[src/rtl/serial_flow_pkg.sv]
// Shared types and helpers for the serial flow adder/comparator.
package serial_flow_pkg;

  typedef enum logic [1:0] {
    IDLE = 2'd0,
    ACC  = 2'd1,
    DONE = 2'd2
  } state_t;

  typedef enum logic {
    MODE_ADD = 1'b0,
    MODE_CMP = 1'b1
  } mode_t;

  // Elaboration-time ceiling log2, used to size the bit counter.
  function automatic int clog2(input int value);
    int r;
    r = 0;
    while ((1 << r) < value) r = r + 1;
    return r;
  endfunction

endpackage

[src/rtl/serial_bit_alu.sv]
// One-bit serial step: full-adder slice in ADD mode, LSB-first magnitude compare in CMP mode.
module serial_bit_alu
  import serial_flow_pkg::*;
(
  input  logic  a,
  input  logic  b,
  input  logic  c,
  input  logic  gt,
  input  logic  neq,
  input  mode_t mode,
  output logic  out_bit,
  output logic  c_next,
  output logic  gt_next,
  output logic  neq_next
);

  always_comb begin
    out_bit  = a ^ b;
    c_next   = 1'b0;
    gt_next  = gt;
    neq_next = neq;
    if (mode == MODE_ADD) begin
      out_bit = a ^ b ^ c;
      c_next  = (a & b) | (c & (a ^ b));
    end else begin
      // Later (more significant) differing bits override earlier ones.
      if (a != b) gt_next = a;
      neq_next = neq | (a ^ b);
    end
  end

endmodule

[src/rtl/serial_flow_adder.sv]
// Word-oriented serial adder/comparator over two LSB-first bit streams.
// Handshake: a bit pair is accepted on a rising edge when valid_i && ready_o; ready_o is low only in the single DONE cycle, clear_i overrides and discards any presented pair.
module serial_flow_adder
  import serial_flow_pkg::*;
#(
  parameter int WORD_W = 4,
  parameter bit SIGNED = 1'b0,
  localparam int CNT_W = clog2(WORD_W)
) (
  input  logic             clock,
  input  logic             nRESET_G,
  input  logic             valid_i,
  output logic             ready_o,
  input  logic             LINE1,
  input  logic             LINE2,
  input  logic             mode_i,
  input  logic             clear_i,
  output logic             OUTP_REG,
  output logic             OVERFLW_REG,
  output logic             GT_REG,
  output logic             EQ_REG,
  output logic             word_done_o,
  output logic [CNT_W-1:0] bit_idx_o,
  output logic [1:0]       state_o
);

  state_t           state_q;
  mode_t            mode_q;
  mode_t            cur_mode;
  logic [CNT_W-1:0] bit_idx_q;
  logic             carry_q, gt_q, neq_q;
  logic             outp_q, ovf_q, gtf_q, eqf_q;
  logic             out_bit, c_next, gt_next, neq_next;
  logic             accept, last_bit;

  assign ready_o     = (state_q != DONE);
  assign word_done_o = (state_q == DONE);
  assign accept      = valid_i & ready_o;
  assign last_bit    = (bit_idx_q == CNT_W'(WORD_W - 1));
  // mode_i only matters on the first bit of a word; afterwards the latched mode rules.
  assign cur_mode    = (state_q == IDLE) ? mode_t'(mode_i) : mode_q;

  assign OUTP_REG    = outp_q;
  assign OVERFLW_REG = ovf_q;
  assign GT_REG      = gtf_q;
  assign EQ_REG      = eqf_q;
  assign bit_idx_o   = bit_idx_q;
  assign state_o     = state_q;

  serial_bit_alu u_alu (
    .a        (LINE1),
    .b        (LINE2),
    .c        (carry_q),
    .gt       (gt_q),
    .neq      (neq_q),
    .mode     (cur_mode),
    .out_bit  (out_bit),
    .c_next   (c_next),
    .gt_next  (gt_next),
    .neq_next (neq_next)
  );

  always_ff @(posedge clock or negedge nRESET_G) begin
    if (!nRESET_G) begin
      state_q   <= IDLE;
      mode_q    <= MODE_ADD;
      bit_idx_q <= '0;
      carry_q   <= 1'b0;
      gt_q      <= 1'b0;
      neq_q     <= 1'b0;
      outp_q    <= 1'b0;
      ovf_q     <= 1'b0;
      gtf_q     <= 1'b0;
      eqf_q     <= 1'b0;
    end else if (clear_i) begin
      state_q   <= IDLE;
      bit_idx_q <= '0;
      carry_q   <= 1'b0;
      gt_q      <= 1'b0;
      neq_q     <= 1'b0;
      outp_q    <= 1'b0;
      ovf_q     <= 1'b0;
      gtf_q     <= 1'b0;
      eqf_q     <= 1'b0;
    end else begin
      case (state_q)
        IDLE, ACC: begin
          if (accept) begin
            outp_q <= out_bit;
            if (state_q == IDLE) mode_q <= cur_mode;
            if (last_bit) begin
              // Flags are loaded here so they are visible during the DONE cycle.
              state_q   <= DONE;
              bit_idx_q <= '0;
              carry_q   <= 1'b0;
              gt_q      <= 1'b0;
              neq_q     <= 1'b0;
              if (cur_mode == MODE_ADD) begin
                ovf_q <= SIGNED ? (carry_q ^ c_next) : c_next;
                gtf_q <= 1'b0;
                eqf_q <= 1'b0;
              end else begin
                ovf_q <= 1'b0;
                gtf_q <= gt_next;
                eqf_q <= ~neq_next;
              end
            end else begin
              state_q   <= ACC;
              bit_idx_q <= bit_idx_q + CNT_W'(1);
              carry_q   <= c_next;
              gt_q      <= gt_next;
              neq_q     <= neq_next;
            end
          end
        end
        DONE:    state_q <= IDLE;
        default: state_q <= IDLE;
      endcase
    end
  end

endmodule

[config.mk]
export PLATFORM = ihp-sg13g2
export DESIGN_NAME = serial_flow_adder
export DESIGN_NICKNAME = d
export VERILOG_FILES = /design/src/rtl/serial_flow_pkg.sv /design/src/rtl/serial_bit_alu.sv /design/src/rtl/serial_flow_adder.sv
export SDC_FILE = /design/constraint.sdc
export NUM_CORES = 1
export LEC_CHECK = 0
export BUFFER_PORTS_ARGS = -buffer_cell sg13g2_buf_2
export CAP_MARGIN = 30
export CELL_PAD_IN_SITES_DETAIL_PLACEMENT = 0
export CELL_PAD_IN_SITES_GLOBAL_PLACEMENT = 1
export CORE_AREA = 18 18 81 84
export DETAILED_ROUTE_END_ITERATION = 8
export DIE_AREA = 0 0 99 102
export GPL_TIMING_DRIVEN = 0
export HOLD_SLACK_MARGIN = 0.03
export PLACE_DENSITY = 0.66
export SETUP_SLACK_MARGIN = 0.02
export SYNTH_ARGS = -nofsm -noshare
export SYNTH_HDL_FRONTEND = slang
export SYNTH_SLANG_ARGS = --single-unit
[constraint.sdc]
create_clock -name clock -period 2.04 [get_ports clock]
set_input_delay 0.408 -clock clock [delete_from_list [all_inputs] [get_ports clock]]
set_output_delay 0.408 -clock clock [all_outputs]
set_load 0.05 [all_outputs]
==> results of run 1 <==
[worst max-delay path: stages, from the launching register on]
cell      delay, ns
dfrbpq_1       0.25
nand2_1        0.09
inv_1          0.04
buf_2          0.14
[per-stage QoR]
step	area (sq um)	hold WS (ns)	util, %	instances
final	1401	0.3003	34.93	99
after global placement	1352	0.2816	33.71	93
after floorplan	1207	0.2701	-	77
after detailed placement	1374	0.2849	34.25	96
after CTS	1401	0.3048	34.93	99
after global routing	1401	0.3247	34.93	99
[area by class of cell]
class	instances	area, sq um
multi-input cells	56	560.7
fillers	275	2609
inverters	8	43.55
clock buffers	3	27.22
repair buffers	19	166.9
flip-flops and latches	12	587.9
plain buffers	1	14.52
[per-layer routing]
metal	GRT usage, %	wire, microns	vias up
Metal2	8.087	1189	272
Metal1	-	-	318
Metal5	0	0	-
Metal3	6.800	1185	0
Metal4	0	0	0
[layout by cell type (no fill, tap or decap), types with 2 or more instances in the layout]
cell type   n
dfrbpq_1   12
mux2_1      2
nor3_1      3
inv_1       8
nand2_1     9
buf_1       3
nand3_1     4
nand4_1     4
a21o_1      2
a21oi_1     6
buf_2      19
o21ai_1     3
nor2b_1     3
xnor2_1     2
nor2_1      9
[flip-flops by register name, summed over array words and instances (netlist names)]
name and count:
EQ_REG 1, neq_q 1, OVERFLW_REG 1, state_o 2, OUTP_REG 1, bit_idx_o 2, carry_q 1, GT_REG 1
gt_q 1, mode_q 1
[how the worst max path moves through the flow]
stage	end	slack, ns	depth (start not counted)	from
5_1_grt	word_done_o	0.85	4	state_o[0]$_DFFE_PN0P_
3_3_place_gp	GT_REG$_DFFE_PN0P_	0.85	5	valid_i
2_1_floorplan	word_done_o	0.64	2	state_o[1]$_DFFE_PN0P_
6_report	word_done_o	0.95	3	state_o[1]$_DFFE_PN0P_
3_5_place_dp	GT_REG$_DFFE_PN0P_	0.86	5	valid_i
4_1_cts	word_done_o	0.94	4	state_o[0]$_DFFE_PN0P_
[synthesized netlist by cell type, types with 2 or more instances]
| library cell | number | area [sq um] |
|---|---|---|
| dfrbpq_1 | 12 | 587.9 |
| nand2_1 | 9 | 65.32 |
| nor2_1 | 9 | 65.32 |
| inv_1 | 8 | 43.55 |
| a21oi_1 | 6 | 54.43 |
| nand3_1 | 4 | 36.29 |
| nand4_1 | 4 | 43.55 |
| nor2b_1 | 3 | 27.22 |
| nor3_1 | 3 | 27.22 |
| o21ai_1 | 3 | 27.22 |
| a21o_1 | 2 | 25.40 |
| mux2_1 | 2 | 36.29 |
| xnor2_1 | 2 | 29.03 |
[cells by family after synthesis]
kind of cell           count (synthesis)  share of synthesized area [%]
AO/OA/AOI/OAI                         12                          10.08
AND/OR/NAND/NOR                       38                          28.12
multiplexers                           3                          4.662
flip-flops                            12                          48.72
XOR/XNOR                               3                          3.609
buffers and inverters                  9                          4.812
[power breakdown]
group | switching [mW] | internal, mW | total, mW
clock network | 0.0468 | 0.0295 | 0.0764
registers | 0.00787 | 0.333 | 0.341
logic | 0.0430 | 0.0264 | 0.0694
==> impl_metrics.toml, run 1 <==
[worst_setup_path]
r2r-end = "GT_REG$_DFFE_PN0P_"
required_ns = 1.63
start_kind = "flip-flop"
rrSetupSlack_ns = 0.98
reg2reg_from = "state_o[1]$_DFFE_PN0P_"
arrival_ns = 0.68
path_max_fanout = 6
rr_worst_depth = 4
path_class = "flip-flop to output port"
cp-end-kind = "output port"

[drt]
vias_per_cell = 5.960
firstDrtPassIters = 2
routed_wl_mm = 2.374
wire_per_inst_microns = 23.98
drt_iter0_drc = 21
vias = 590
route.detailed.drc = 0
ant_nets = 0

[die]
die_y_microns = 102
num_rows = 17
io_pins = 17
die-area_sq_um = 10100
fp.dieW_microns = 99
core-area_sq_um = 4010
nWellTaps = 0
start_util_pct = 30.09

[layout]
syn2layout_area_growth_pct = 16.09
drive_gt1_share_pct = 24.24
antenna_cells = 0
final_nets = 108

[worst_hold_path]
holdPathStages = 2
hold_end = "EQ_REG$_DFFE_PN0P_"
worstHoldStart = "EQ_REG$_DFFE_PN0P_"
hp-class = "flip-flop to flip-flop"

[sta]
setup_viol = 0
worst_pin_slew_ns = 0.2537
drv_fanout = 0
rsz0062_at_grt = "no"
max_freq_mhz = 917.4
fin_skew_ns = 0.003056
slew_violations = 0
timing.setup.tns_ns = 0
period_needed_ns = 1.090
setup_slack_ns = 0.9499
min_period_over_period_pct = 53.44
slew-limit-headroom_pct = 89.88
finalHoldViolations = 0

[place]
dp_worst_setup_slack_ns = 0.8649
port_buffers = 16
finalWeightedCongestion = 0.5086
dp.final_hpwl_mm = 1.910

[global_route]
grt_max_degree = 9
antenna_found_initial = 0
gr-usage-all-layers_pct = 3.703
grt_pass1_vias = 681
grt_pass1_wl_mm = 4.082
grt.overflow.total = 0

[pwr]
total_power_mw = 0.4870
power_density_nw_per_um2 = 347.7
peakVddDrop_mv = 2.772
p_leak_nw = 166.3

[synthesis]
synth_top_flop_cell = "dfrbpq_1"
synth-seq-cells = 12
syn_inst = 77
syn_avg_cell_area_sq_um = 15.67
ys_types = 23
syn_area_sq_um = 1207
synth.yosys.warnings = 1
syn_nets = 84
yosysSeqAreaShare_pct = 48.72

[clock_network]
cts_resized = 0
cts_made_buffers = 3
clockBufferDepth = 2
cts_tree = "built"
clk_latency_ns = 0.17
cts_sinks = 12
clk_pin_slew_ns = 0.07
htreeDepth = 1
ctsHoldBuffers = 0
root_buffer = "buf_2"
postCtsSetupRepairBufs = 0

[status]
status = "finished clean"

[job]
drv_cap = 0
(Power assumes the default switching activity.)
==> run 2: changes to the inputs <==
==> constraint.sdc (replaced) <==
create_clock -name clock -period 1.1 [get_ports clock]
set_input_delay 0.22 -clock clock [delete_from_list [all_inputs] [get_ports clock]]
set_output_delay 0.22 -clock clock [all_outputs]
set_load 0.05 [all_outputs]
==> impl_metrics.toml, run 2 (same netlist as run 1, synthesis figures left out) <==
[sta]
fin_skew_ns = 0.01217
period_needed_ns = 1.040
finalHoldViolations = 0
drv_fanout = 0
timing.setup.tns_ns = 0
slew-limit-headroom_pct = 89.95
hold_ws_ns = 0.2724
slew_violations = 0
worst_pin_slew_ns = 0.2520
rsz0062_at_grt = "no"
min_period_over_period_pct = 94.55
setup_viol = 0
max_freq_mhz = 961.5

[layout]
stdcell_area_sq_um = 1410
drive_gt1_share_pct = 27.27
syn2layout_area_growth_pct = 16.84
most-common-layout-cells = "buf_2, dfrbpq_1, inv_1, nor2_1, nand2_1"
utilization_pct = 35.16
final_nets = 108
antenna_cells = 0
layout_commonest_cell = "buf_2"

[clock_network]
cts_sinks = 12
ctsHoldBuffers = 0
clk_pin_slew_ns = 0.07
htreeDepth = 1
clockBufferDepth = 2
clk_latency_ns = 0.17
cts_made_buffers = 3
root_buffer = "buf_2"
cts_tree = "built"

[die]
core-area_sq_um = 4010
num_rows = 17
start_util_pct = 30.09
fp.dieW_microns = 99
die-area_sq_um = 10100
nWellTaps = 0
io_pins = 17
die_y_microns = 102

[worst_setup_path]
cp-end-kind = "flip-flop"
path_cells = "nand2b_2 > or2_2 > or4_1 > a21oi_2"
cpPeakStageDelay_ns = 0.24
arrival_ns = 1.09
path_max_fanout = 7
start_kind = "flip-flop"
path_class = "flip-flop to flip-flop"
worst_path_max_delay_cell = "dfrbpq_1"
required_ns = 1.15

[global_route]
grt_pass1_wl_mm = 3.808
grt_pass1_vias = 632
grt.overflow.total = 0
grt_max_degree = 9
gr-usage-all-layers_pct = 3.494
antenna_found_initial = 0

[pwr]
sw_frac_of_total_pct = 19.94
pwr-share-clk_pct = 15.7
power_frac_seq_pct = 70.1
internal-power_mw = 0.7225
p_leak_nw = 166.9
p_sw_mw = 0.1800
peakVddDrop_mv = 8.015
p_comb_share_pct = 14.3
power_density_nw_per_um2 = 640.3

[worst_hold_path]
hp-class = "input port to flip-flop"

[place]
finalWeightedCongestion = 0.5090
dpl_cell_area_sq_um = 1381
port_buffers = 16
dp.final_hpwl_mm = 1.904

[job]
drv_cap = 0

[drt]
wl_metal4_microns = 26
route.metal3.wl_mm = 1.121
route.detailed.drc = 0
wire_per_inst_microns = 23.24
vias = 576
wl_metal2_mm = 1.153
vias_per_cell = 5.818
routed_wl_mm = 2.301
ant_nets = 0
firstDrtPassIters = 3
drt_iter0_drc = 40

[status]
status = "finished clean"
## run 2: cell types whose count changed in the layout (fill, tap and decap cells not counted)
cell and delta:
nand2_1 -1, nand2_2 +1, nor2_1 -1, nor2_2 +1
or2_1 -1, or2_2 +1
## run 2: what timing repair did
item,CTS,global route
setup buffers,0,0
hold endpoints to repair,0,0
gates resized for setup,0,1
endpoints found under the setup margin,0,1
## run 2: worst paths after layout
path / from / cells after the start / end / slack (ns)
min reg2reg: GT_REG$_DFFE_PN0P_ / 2 / GT_REG$_DFFE_PN0P_ / 0.30
max reg2reg: state_o[1]$_DFFE_PN0P_ / 4 / GT_REG$_DFFE_PN0P_ / 0.06
max: state_o[1]$_DFFE_PN0P_ / 4 / GT_REG$_DFFE_PN0P_ / 0.06
min in group asynchronous: nRESET_G / 2 / neq_q$_DFFE_PN0P_ / 0.36
max in group asynchronous: nRESET_G / 2 / GT_REG$_DFFE_PN0P_ / 0.57
min: valid_i / 3 / state_o[0]$_DFFE_PN0P_ / 0.27
## run 2: routing by layer
| layer | vias up | track usage [%] | share of wire [%] |
|---|---|---|---|
| Metal3 | 4 | 6.094 | 49 |
| Metal2 | 253 | 8.039 | 50 |
| Metal5 | - | 0 | 0 |
| Metal4 | 0 | 0 | 1.1 |
| Metal1 | 319 | - | - |
## run 2: stage by stage
stage	worst slack, ns	power (mW)	cells
2_1_floorplan	0.03121	0.7273	77
3_3_place_gp	0.09056	0.7699	93
3_5_place_dp	0.08753	0.7741	96
4_1_cts	0.05389	0.9072	99
5_1_grt	0.02464	0.9334	99
6_report	0.05993	0.9027	99
## run 2: final cells by class
| cell class | instances | area [sq um] |
|---|---|---|
| Sequential cell | 12 | 587.9 |
| Fill cell | 273 | 2600 |
| Buffer | 1 | 14.52 |
| Clock buffer | 3 | 27.22 |
| Multi-Input combinational cell | 56 | 569.7 |
| Timing Repair Buffer | 19 | 166.9 |
| Inverter | 8 | 43.55 |
## run 2: power by group through the flow
stage	Sequential [mW]	Combinational [mW]	Clock, mW
after CTS	0.632	0.130	0.144
after global placement	0.643	0.126	0
after floorplan	0.663	0.0643	0
after global routing	0.634	0.142	0.157
after detailed placement	0.644	0.130	0
final	0.632	0.129	0.141
## run 2: worst max-delay path, delay by kind of cell (launching register included)
family / cells / cell delay [ns]
and+or+nand+nor: 3 / 0.60
AOI/OAI and AO/OA: 1 / 0.07
DFF: 1 / 0.24
==> run 3: changes to the inputs <==
==> constraint.sdc (replaced) <==
create_clock -name clock -period 1.1 [get_ports clock]
set_input_delay 0 -clock clock [delete_from_list [all_inputs] [get_ports clock]]
set_output_delay 0 -clock clock [all_outputs]
set_load 0.01 [all_outputs]
==> impl_metrics.toml, run 3 (same netlist as run 1, synthesis figures left out) <==
[drt]
ant_nets = 0
firstDrtPassIters = 2
drt_iter0_drc = 25
vias_per_cell = 5.949
routed_wl_mm = 2.358
vias = 589
wire_per_inst_microns = 23.82
route.detailed.drc = 0

[sta]
slew-limit-headroom_pct = 89.98
finalHoldViolations = 0
slew_violations = 0
period_needed_ns = 1.007
setup_viol = 0
hold_ws_ns = 0.04742
drv_fanout = 0
timing.setup.tns_ns = 0
rsz0062_at_grt = "no"
fin_skew_ns = 0.002731
worst_pin_slew_ns = 0.2513
max_freq_mhz = 993.2
min_period_over_period_pct = 91.53

[clock_network]
clk_pin_slew_ns = 0.07
cts_made_buffers = 3
htreeDepth = 1
clk_latency_ns = 0.17
ctsHoldBuffers = 0
cts_sinks = 12
root_buffer = "buf_2"
postCtsSetupRepairBufs = 0
cts_tree = "built"
cts_resized = 0
clockBufferDepth = 2

[place]
dp_cells = 96
dp.final_hpwl_mm = 1.910
finalWeightedCongestion = 0.5086
port_buffers = 16

[layout]
layout.cells.non_filler = 99
antenna_cells = 0
drive_gt1_share_pct = 25.25
most-common-layout-cells = "buf_2, dfrbpq_1, nand2_1"
layout_commonest_cell = "buf_2"
utilization_pct = 35.02
syn2layout_area_growth_pct = 16.39
final_nets = 108

[global_route]
gr-usage-all-layers_pct = 3.703
grt.overflow.total = 0
grt_pass1_wl_mm = 4.082
antenna_found_initial = 0
grt_max_degree = 9
grt_pass1_vias = 681

[die]
die-area_sq_um = 10100
fp.dieW_microns = 99
nWellTaps = 0
io_pins = 17
start_util_pct = 30.09
core-area_sq_um = 4010
num_rows = 17
die_y_microns = 102

[pwr]
power_density_nw_per_um2 = 630.3
p_leak_nw = 166.0
total_power_mw = 0.8851
peakVddDrop_mv = 4.956

[worst_hold_path]
hp-class = "input port to flip-flop"

[worst_setup_path]
path_max_fanout = 7
path_class = "flip-flop to flip-flop"
cp-end-kind = "flip-flop"
required_ns = 1.15
start_kind = "flip-flop"
arrival_ns = 1.06

[status]
status = "finished clean"

[job]
drv_cap = 0
## run 3: changes by cell type in the layout (fill, tap and decap cells not counted)
cell	delta
or2_2	-1
or2_1	+1
nand2_1	+1
nand2_2	-1
## run 3: layout make-up
| type | instances | area (sq um) |
|---|---|---|
| flip-flops and latches | 12 | 587.9 |
| multi-input cells | 56 | 564.3 |
| plain buffers | 1 | 14.52 |
| repair buffers | 19 | 166.9 |
| fillers | 276 | 2605 |
| inverters | 8 | 43.55 |
| clock buffers | 3 | 27.22 |
## run 3: final timing paths
check,endpoint,slack [ns],cells after the start,start
setup reg to reg,GT_REG$_DFFE_PN0P_,0.09,4,state_o[1]$_DFFE_PN0P_
min in group asynchronous,neq_q$_DFFE_PN0P_,0.16,2,nRESET_G
setup / recovery,GT_REG$_DFFE_PN0P_,0.09,4,state_o[1]$_DFFE_PN0P_
hold reg to reg,EQ_REG$_DFFE_PN0P_,0.30,2,EQ_REG$_DFFE_PN0P_
hold / removal,state_o[0]$_DFFE_PN0P_,0.05,3,valid_i
max in group asynchronous,OUTP_REG$_DFFE_PN0P_,0.80,2,nRESET_G
## run 3: stage by stage
step	setup WS (ns)	area, sq um
2_1_floorplan	0.1364	1207
3_3_place_gp	0.07200	1352
3_5_place_dp	0.06582	1374
4_1_cts	0.03212	1401
5_1_grt	0.04216	1404
6_report	0.09318	1404
## run 3: per-layer routing
layer | global-route usage [%] | vias to the layer above | wire, microns
Metal1 | - | 318 | -
Metal2 | 8.087 | 271 | 1167
Metal3 | 6.800 | 0 | 1191
Metal4 | 0 | 0 | 0
Metal5 | 0 | - | 0
## run 3: worst max-delay path, stage by stage (launching register included)
cell	delay, ns
dfrbpq_1	0.24
nand2b_2	0.18
or2_1	0.19
or4_1	0.23
a21oi_2	0.07
## run 3: power by group
part	internal, mW	switching, mW	total [mW]
logic	0.0489	0.0603	0.109
clock network	0.0547	0.0881	0.143
registers	0.618	0.0149	0.633
